File: config.mk
export PLATFORM = ihp-sg13g2
export DESIGN_NAME = seg7_scan_driver
export DESIGN_NICKNAME = d
export VERILOG_FILES = /design/src/rtl/seg7_pkg.sv /design/src/rtl/seg7_scan_driver_deco.sv /design/src/rtl/seg7_scan_driver.sv
export SDC_FILE = /design/constraint.sdc
export NUM_CORES = 1
export LEC_CHECK = 0
export BUFFER_PORTS_ARGS = -buffer_cell sg13g2_buf_2
export CAP_MARGIN = 25
export CORE_ASPECT_RATIO = 0.5
export CORE_MARGIN = 24
export CORE_UTILIZATION = 35
export DETAILED_ROUTE_END_ITERATION = 16
export HOLD_SLACK_MARGIN = 0.02
export PLACE_DENSITY_LB_ADDON = 0.3
export SKIP_LAST_GASP = 1
export SLEW_MARGIN = 20
export SYNTH_ARGS = -nofsm -noshare
export SYNTH_HDL_FRONTEND = slang
export SYNTH_HIERARCHICAL = 1
export SYNTH_SLANG_ARGS = --single-unit
File: constraint.sdc
create_clock -name i_Clk -period 2.8 [get_ports i_Clk]
set_clock_uncertainty 0.2 [all_clocks]
set_input_delay 0.56 -clock i_Clk [delete_from_list [all_inputs] [get_ports i_Clk]]
set_output_delay 0.56 -clock i_Clk [all_outputs]
set_load 0.01 [all_outputs]
File: src/rtl/seg7_pkg.sv
`default_nettype none
// ============================================================================
// Module  : seg7_pkg
// Brief   : Glyph table, scan FSM encoding and blank constant for seg7 driver
// Revision: 1.0 - initial release
// ============================================================================
package seg7_pkg;

  typedef enum logic [0:0] {
    ST_BLANK = 1'b0,
    ST_SHOW  = 1'b1
  } state_t;

  localparam logic [6:0] c_SEG_BLANK = 7'h00;

  // Active-high glyphs, bit0=a .. bit6=g; entry n is the glyph for nibble n.
  localparam logic [15:0][6:0] c_GLYPHS = {
    7'h71, 7'h79, 7'h5E, 7'h39, 7'h7C, 7'h77, 7'h6F, 7'h7F,
    7'h07, 7'h7D, 7'h6D, 7'h66, 7'h4F, 7'h5B, 7'h06, 7'h3F
  };

endpackage
`default_nettype wire

File: src/rtl/seg7_scan_driver_deco.sv
`default_nettype none
// ============================================================================
// Module  : deco_hex_7seg
// Brief   : Combinational hex nibble to active-high 7-segment glyph decoder
// Revision: 1.0 - initial release
// ============================================================================
module deco_hex_7seg
  import seg7_pkg::*;
(
  input  logic [3:0] i_Nibble,
  output logic [6:0] o_Seg
);

  assign o_Seg = c_GLYPHS[i_Nibble];

endmodule
`default_nettype wire

File: src/rtl/seg7_scan_driver.sv
`default_nettype none
// ============================================================================
// Module  : seg7_scan_driver
// Brief   : Multiplexed 7-segment scan driver with ghosting guard and
//           frame-synchronous (tear-free) value update.
//           Optional macro SEG7_LEADING_ZERO_BLANK_EN blanks leading zeros.
// Revision: 1.0 - initial release
// ============================================================================
module seg7_scan_driver
  import seg7_pkg::*;
#(
  parameter int NUM_DIGITS   = 4,
  parameter int SCAN_DIV     = 50000,
  parameter int BLANK_CYCLES = 16,
  parameter int COMMON_ANODE = 0
)(
  input  logic                    i_Clk,
  input  logic                    i_Rst_n,
  input  logic                    i_Load,
  input  logic [4*NUM_DIGITS-1:0] i_Value,
  input  logic [NUM_DIGITS-1:0]   i_DpMask,
  output logic [6:0]              o_Segmentos,
  output logic                    o_Dp,
  output logic [NUM_DIGITS-1:0]   o_Digito,
  output logic                    o_Frame
);

  localparam int c_CNT_MAX = (SCAN_DIV > BLANK_CYCLES) ? SCAN_DIV : BLANK_CYCLES;
  localparam int c_CW      = (c_CNT_MAX > 1) ? $clog2(c_CNT_MAX) : 1;
  localparam int c_IW      = (NUM_DIGITS > 1) ? $clog2(NUM_DIGITS) : 1;

  localparam logic [c_CW-1:0] c_BLANK_LAST = c_CW'(BLANK_CYCLES - 1);
  localparam logic [c_CW-1:0] c_SHOW_LAST  = c_CW'(SCAN_DIV - 1);
  localparam logic [c_IW-1:0] c_IDX_LAST   = c_IW'(NUM_DIGITS - 1);
  localparam logic            c_INV        = (COMMON_ANODE != 0);

  state_t                  r_state;
  logic [c_CW-1:0]         r_cnt;
  logic [c_IW-1:0]         r_idx;
  logic [4*NUM_DIGITS-1:0] r_shadow_val;
  logic [NUM_DIGITS-1:0]   r_shadow_dp;
  logic [4*NUM_DIGITS-1:0] r_active_val;
  logic [NUM_DIGITS-1:0]   r_active_dp;

  logic                    w_blank_done;
  logic                    w_show_done;
  logic                    w_show_nxt;
  logic                    w_wrap;
  logic [3:0]              w_nibble;
  logic                    w_dp_sel;
  logic [NUM_DIGITS-1:0]   w_digit_sel;
  logic [6:0]              w_seg_raw;
  logic [6:0]              w_seg_lit;
  logic                    w_lz_blank;

  assign w_blank_done = (r_state == ST_BLANK) && (r_cnt == c_BLANK_LAST);
  assign w_show_done  = (r_state == ST_SHOW)  && (r_cnt == c_SHOW_LAST);
  assign w_show_nxt   = w_blank_done || ((r_state == ST_SHOW) && !w_show_done);
  assign w_wrap       = w_show_done && (r_idx == c_IDX_LAST);

  always_comb begin
    w_nibble    = 4'h0;
    w_dp_sel    = 1'b0;
    w_digit_sel = '0;
    for (int k = 0; k < NUM_DIGITS; k++) begin
      if (r_idx == c_IW'(k)) begin
        w_nibble       = r_active_val[4*k +: 4];
        w_dp_sel       = r_active_dp[k];
        w_digit_sel[k] = 1'b1;
      end
    end
  end

`ifdef SEG7_LEADING_ZERO_BLANK_EN
  logic [c_IW-1:0] w_msnz;

  always_comb begin
    w_msnz = '0;
    for (int k = 0; k < NUM_DIGITS; k++) begin
      if (r_active_val[4*k +: 4] != 4'h0) begin
        w_msnz = c_IW'(k);
      end
    end
  end

  assign w_lz_blank = (r_idx > w_msnz);
`else
  assign w_lz_blank = 1'b0;
`endif

  deco_hex_7seg u_deco (
    .i_Nibble (w_nibble),
    .o_Seg    (w_seg_raw)
  );

  assign w_seg_lit = w_lz_blank ? c_SEG_BLANK : w_seg_raw;

  // Display outputs are registered from the next state so they track the FSM with no lag.
  always_ff @(posedge i_Clk or negedge i_Rst_n) begin
    if (!i_Rst_n) begin
      r_state      <= ST_BLANK;
      r_cnt        <= '0;
      r_idx        <= '0;
      r_shadow_val <= '0;
      r_shadow_dp  <= '0;
      r_active_val <= '0;
      r_active_dp  <= '0;
      o_Frame      <= 1'b0;
      o_Segmentos  <= {7{c_INV}};
      o_Dp         <= c_INV;
      o_Digito     <= {NUM_DIGITS{c_INV}};
    end else begin
      if (i_Load) begin
        r_shadow_val <= i_Value;
        r_shadow_dp  <= i_DpMask;
      end

      case (r_state)
        ST_BLANK: begin
          if (w_blank_done) begin
            r_state <= ST_SHOW;
            r_cnt   <= '0;
          end else begin
            r_cnt <= r_cnt + c_CW'(1);
          end
        end
        ST_SHOW: begin
          if (w_show_done) begin
            r_state <= ST_BLANK;
            r_cnt   <= '0;
            if (w_wrap) begin
              r_idx        <= '0;
              r_active_val <= r_shadow_val;
              r_active_dp  <= r_shadow_dp;
            end else begin
              r_idx <= r_idx + c_IW'(1);
            end
          end else begin
            r_cnt <= r_cnt + c_CW'(1);
          end
        end
        default: begin
          r_state <= ST_BLANK;
          r_cnt   <= '0;
        end
      endcase

      o_Frame <= w_wrap;

      if (w_show_nxt) begin
        o_Segmentos <= w_seg_lit ^ {7{c_INV}};
        o_Dp        <= w_dp_sel ^ c_INV;
        o_Digito    <= w_digit_sel ^ {NUM_DIGITS{c_INV}};
      end else begin
        o_Segmentos <= {7{c_INV}};
        o_Dp        <= c_INV;
        o_Digito    <= {NUM_DIGITS{c_INV}};
      end
    end
  end

endmodule
`default_nettype wire

==> reports/results.txt, run 1 <==
Util after Layout -> 0.435
1st-iter DRT viols -> 119
Number of global-route vias before repair -> 2232
Status -> finished with violations
Dpl hpwl -> 7.00 mm
# DRC -> 0
Clock Path Buffers -> 2
Final #Nets -> 335
Final setup viols -> 0
Cts repair resizes -> 0
Placed Area -> 6140 um2
Synth Register Bits -> 72
DR vias -> 2054
Layout cell share with drive strength beyond 1 -> 0.223
Slowest cell on crit path -> o21ai_1
Pleak -> 615 nW
Top cell type's share of synthesized area -> 0.598
Area contributors post-synth -> dfrbpq_1, mux2_1, mux4_1
Most frequent cell after synthesis -> dfrbpq_1
Max Clk Rate -> 545 MHz
Initial antenna violation count -> 0
Synth cell types -> 36
Placed cells -> 293
Critical path's largest stage delay -> 0.37 ns
Req. time, crit path -> 2.76 ns
Post-synthesis cell area -> 5900 um2
Die width -> 232 um
CP Max Fanout -> 8
Metal2 wire length -> 5.10 mm
Hold WC Path Type -> reg2reg
Final WL -> 9.39 mm
Critical path capture point type -> register
Largest net degree at the start of global routing -> 17
H-tree depth -> 4
Layout area overhead -> 17.5%
Cell breakdown of the critical path -> and4_1 -> nand3_1 -> o21ai_1 -> buf_1 -> a21oi_2
Num rows -> 23
Clock buffer count from CTS -> 17
Post-route clock period utilization -> 0.655
Metal4 WL -> 149 um
Worst-Skew Late Latency -> 0.29 ns
Wire per inst -> 29.5 um
IO Count -> 36
Total Routing Usage GR -> 0.0408
Relative slew slack -> 0.860
WP buf/inv -> 1
Global-route wire length before repair -> 14.9 mm
Grt ovf -> 0
Post-CTS Setup Inserts -> 0
Max Cap Viol -> 0
Die span in y -> 140 um
Number of max-fanout violations in the final report -> 1
Pins Over Slew Limit -> 0
First drt pass iteration count -> 4
Root buf cell -> buf_8
CTS tree -> built
Syn Nets -> 273
Final instance area -> 6930 um2
Arrival time worst endpoint -> 1.80 ns
Die ar. -> 32400 um2
Final antenna-violating net count -> 0
Tap cell count -> 0
Post-synthesis sequential area ratio -> 0.598
IO buf count -> 35
Post-Syn Instances -> 250
Worst setup path class -> reg2reg
Hold_buf cts -> 0
RSZ-0062 raised after global routing -> no
# diodes -> 0
Min Hold Slack -> 0.103 ns
Power per cell area -> 385 nW/um2
Via density -> 6.46
VDD IR max -> 2390 uV
Slew @ Worst Pin -> 0.352 ns
Setup total negative slack -> 0 ns
Crit path time final -> 1.83 ns
Final Hold Vio Count -> 0
Clk slew on worst S/H paths -> 0.03 ns
Metal3 routed WL -> 4.14 mm
Synth top cells by count -> dfrbpq_1, mux2_1, nor2_1
YS warnings -> 4
CP startpoint kind -> register
Failing checks -> max-fanout violations
Final Instance Count excl. Fillers -> 318
Crit path max-delay family -> simple AND/OR/NAND/NOR gates
Top_reg_cell synth -> dfrbpq_1
Gp weighted congestion -> 0.474
CORE AREA -> 15900 um2
CTS sink cnt -> 72
Initial core utilization -> 0.370
Syn Area/Cell -> 23.6 um2
Yosys top cell by area -> dfrbpq_1
==> layer usage <==
metal | vias to the layer above | part of all wire | GRT usage
Metal5 | - | 0 | 0
Metal4 | 0 | 0.016 | 0
Metal3 | 37 | 0.44 | 0.0645
Metal2 | 955 | 0.54 | 0.103
Metal1 | 1062 | - | -
==> per-stage QoR <==
stage	total power [mW]	setup WS, ns
after global placement	1.47	1.11
after global routing	2.73	0.844
after detailed placement	1.47	1.02
after floorplan	1.44	1.33
final	2.67	0.966
after CTS	2.69	0.988
==> cell type report <==
type                       count  area [um2]
inverter                      14        78.0
fill                         910        9010
clock buffer                  17         749
sequential                    72        3530
timing repair buffer          56         470
multi-input combinational    151        2060
clock inverter                 8        43.5
==> cell families (layout without fill, tap and decap cells) <==
group | count (synthesis) | in the layout | synth area share
XOR/XNOR | 16 | 16 | 0.0393
AND/OR/NAND/NOR | 66 | 66 | 0.106
buffers and inverters | 27 | 95 | 0.0526
flip-flops | 72 | 72 | 0.598
AO/OA/AOI/OAI | 24 | 24 | 0.0489
multiplexers | 45 | 45 | 0.155
==> path summary, 6_finish.rpt <==
path	from	to	slack, ns	cells after the start
max	r_cnt[0]	o_Digito[1]	0.97	5
max reg2reg	r_cnt[0]	o_Digito[1]	0.97	5
max in group asynchronous	i_Rst_n	r_shadow_dp[0]	1.42	4
min in group asynchronous	i_Rst_n	r_cnt[4]	0.33	1
min	r_cnt[2]	r_cnt[2]	0.10	1
min reg2reg	r_cnt[2]	r_cnt[2]	0.10	1
==> state kept, by name (all words and copies together) (netlist names) <==
name          cells
r_shadow_val     16
o_Dp              1
r_active_dp       4
r_shadow_dp       4
o_Digito          4
r_active_val     16
r_state           1
r_idx             2
r_cnt            16
o_Frame           1
o_Segmentos       7
==> layout by cell type, fill, tap and decap left out, types with 6 or more instances in the layout <==
cell type,Yosys,final
nor2_1,15,15
inv_1,13,21
dfrbpq_1,72,72
nand2_1,10,10
xnor2_1,10,10
buf_1,5,21
a21oi_2,9,9
buf_2,1,35
buf_16,1,16
xor2_1,6,6
nor3_1,7,7
mux2_1,40,40
==> where the power goes <==
| part | switching [mW] | total [mW] | internal [mW] |
|---|---|---|---|
| combinational | 0.0228 | 0.0498 | 0.0269 |
| clock | 0.351 | 1.21 | 0.862 |
| sequential | 0.00957 | 1.41 | 1.40 |
| total | 0.383 | 2.67 | 2.29 |
Power figures use the tool's default switching activity.
==> inputs of run 2 (changes only) <==
Settings changed: ABC_AREA set to 1.
Clock period 2.8 ns to 1.5 ns, I/O delays scaled along.
==> run 2 against run 1 <==
  * The run still ends with max-fanout violations unresolved
  * Sequential power up 85%
  * Utilization is 5.1 points higher
  * Global-route usage is 0.23 points higher
  * Setup slack worse by 0.89 ns
  * Die area down 3.7%
  * Power up 90%
  * Clock power increased by 92%
  * Register-to-register slack got worse by 0.89 ns
  * Sequential cell count stayed put
  * Critical path depth rose by 4
  * Largest cell class unchanged
==> reports/results.txt, run 2 <==
Slowest cell on crit path -> dfrbpq_2
Crit path top cell by count -> nor3_2
CTS tree -> built
Worst-Skew Late Latency -> 0.29 ns
Placed Area -> 6240 um2
Top cell type's share of synthesized area -> 0.630
Crit path time final -> 1.42 ns
Max Cap Viol -> 0
Main combinational cell family by area after synthesis -> simple AND/OR/NAND/NOR gates
Util after Layout -> 0.486
Min Hold Slack -> 0.0288 ns
VDD IR max -> 9150 uV
Final #Nets -> 461
First drt pass iteration count -> 4
Synth cell types -> 24
IO Count -> 36
Number of global-route vias before repair -> 2569
CTS sink cnt -> 72
Final WL -> 9.68 mm
YS warnings -> 4
Gp weighted congestion -> 0.460
Post-synthesis cell area -> 5600 um2
Sequential Power Share -> 0.516
1st-iter DRT viols -> 205
Slew @ Worst Pin -> 0.211 ns
RSZ-0062 raised after global routing -> yes
Relative slew slack -> 0.916
Layout cell share with drive strength beyond 1 -> 0.217
Largest regs -> r_active_val x16, r_cnt x16, r_shadow_val x16
Final setup viols -> 0
Post-synthesis sequential area ratio -> 0.630
Largest net degree at the start of global routing -> 17
Commonest non-fill, non-tap cell in the layout -> dfrbpq_1
Failing checks -> max-fanout violations
Max Clk Rate -> 702 MHz
Die width -> 227 um
Yosys top cell by area -> dfrbpq_1
CP Max Fanout -> 3
Top_reg_cell synth -> dfrbpq_1
Worst setup path class -> reg2reg
Power Total -> 5.07 mW
IO buf count -> 35
H-tree depth -> 4
Synth Register Bits -> 72
Arrival time worst endpoint -> 1.41 ns
XOR/XNOR Fraction of Synth Area -> 0.0181
Post-route clock period utilization -> 0.950
Cell breakdown of the critical path -> nand2_2 -> nor3_2 -> nand4_1 -> nor3_2 -> nand3_1 -> nor3_2 -> buf_2 -> buf_2 -> nor2b_1
# DRC -> 0
Final Instance Count excl. Fillers -> 451
Simple-Gate Fraction of Synth Area -> 0.195
Compound-gate portion of the synthesized area -> 0.107
Via density -> 5.38
Critical path capture point type -> register
Layout area overhead -> 34.8%
Critical path's largest stage delay -> 0.20 ns
Die ar. -> 31200 um2
FILL cells -> 869
Wire per inst -> 21.5 um
Most frequent cell after synthesis -> dfrbpq_1
Req. time, crit path -> 1.48 ns
Clock buffer count from CTS -> 17
# diodes -> 0
Number of max-fanout violations in the final report -> 1
Final Hold Vio Count -> 0
Power per cell area -> 672 nW/um2
Final antenna-violating net count -> 0
Initial antenna violation count -> 0
CORE AREA -> 15500 um2
Switching power -> 732 uW
Die span in y -> 137 um
Synth top cells by count -> dfrbpq_1, nand2_1, o21ai_1
Commonest cells after routing, fill and taps aside -> dfrbpq_1, nand2_1, o21ai_1, buf_1, buf_2
Switching fraction of total power -> 0.145
Dpl hpwl -> 7.26 mm
Total Routing Usage GR -> 0.0431
Placed cells -> 390
Tap cell count -> 0
Int Pwr -> 4.33 mW
Root buf cell -> buf_8
Clock Path Buffers -> 2
Hold WC Path Type -> in2reg
Syn Nets -> 342
DR vias -> 2428
Num rows -> 23
Area contributors post-synth -> dfrbpq_1, nand2_1, o21ai_1
Syn Area/Cell -> 17.6 um2
Grt ovf -> 0
Final instance area -> 7550 um2
Post-Syn Instances -> 319
Clock Power Share -> 0.457
Global-route wire length before repair -> 15.5 mm
Clk slew on worst S/H paths -> 0.03 ns
Mux cell area share after synthesis -> 0
Pins Over Slew Limit -> 0
Combinational share of power -> 0.027
CP startpoint kind -> register
Pleak -> 557 nW
Initial core utilization -> 0.361
Status -> finished with violations
==> run 2: routing by layer <==
| layer | wire, um | track usage | up-vias |
|---|---|---|---|
| Metal1 | - | - | 1353 |
| Metal2 | 5590 | 0.109 | 1038 |
| Metal3 | 3940 | 0.0671 | 37 |
| Metal5 | 0 | 0 | - |
| Metal4 | 151 | 0.000697 | 0 |
==> run 2: cell type report <==
cell class | instances | area [um2] | share of cell area
Clock inverter | 8 | 43.5 | 0.00577
Clock buffer | 24 | 800 | 0.106
Inverter | 36 | 212 | 0.0281
Multi-Input combinational cell | 201 | 1830 | 0.243
Timing Repair Buffer | 110 | 1120 | 0.149
Sequential cell | 72 | 3530 | 0.468
==> run 2: worst paths after layout <==
kind	start	end	slack, ns	cells after the start
max reg2reg	r_cnt[0]	r_cnt[13]	0.08	9
max	r_cnt[0]	r_cnt[13]	0.08	9
max in group asynchronous	i_Rst_n	r_shadow_val[10]	0.32	4
min	i_Load	r_shadow_dp[3]	0.03	2
min in group asynchronous	i_Rst_n	o_Digito[3]	0.37	2
min reg2reg	r_cnt[12]	r_cnt[12]	0.08	1
==> run 2: critical path, delay by kind of cell (launching register included) <==
kind / cells / cell delay [ns]
flip-flops: 1 / 0.20
AND/OR/NAND/NOR: 7 / 0.73
buffers and inverters: 2 / 0.19
==> run 2: power by group through the flow <==
stage | clock, mW | combinational [mW] | sequential (mW)
floorplan | 0 | 0.0396 | 2.63
global placement | 0 | 0.100 | 2.63
detailed placement | 0 | 0.105 | 2.63
CTS | 2.36 | 0.140 | 2.61
global route | 2.45 | 0.154 | 2.61
finish | 2.32 | 0.137 | 2.61
==> run 2: repair_timing <==
item,CTS,global route
setup buffers,2,6
gates resized for setup,0,19
hold buffers,21,0
pin swaps,1,3
endpoints found under the setup margin,1,35
endpoints found under the hold margin,21,0
==> run 2: logic make-up (layout without fill, tap and decap cells) <==
| logic type | Yosys count | after routing |
|---|---|---|
| DFF | 72 | 72 |
| xor gates and xnor gates | 7 | 7 |
| and+or+nand+nor | 130 | 130 |
| AOI/OAI and AO/OA | 64 | 64 |
| buffers and inverters | 46 | 178 |
==> run 2: metrics by stage <==
stage,setup TNS [ns],worst slack (ns)
6_report,0,0.0757
5_1_grt,-0.909,-0.0469
4_1_cts,0,0.00396
3_5_place_dp,-0.0198,-0.0198
3_3_place_gp,0,0.0650
2_1_floorplan,-0.0519,-0.0484
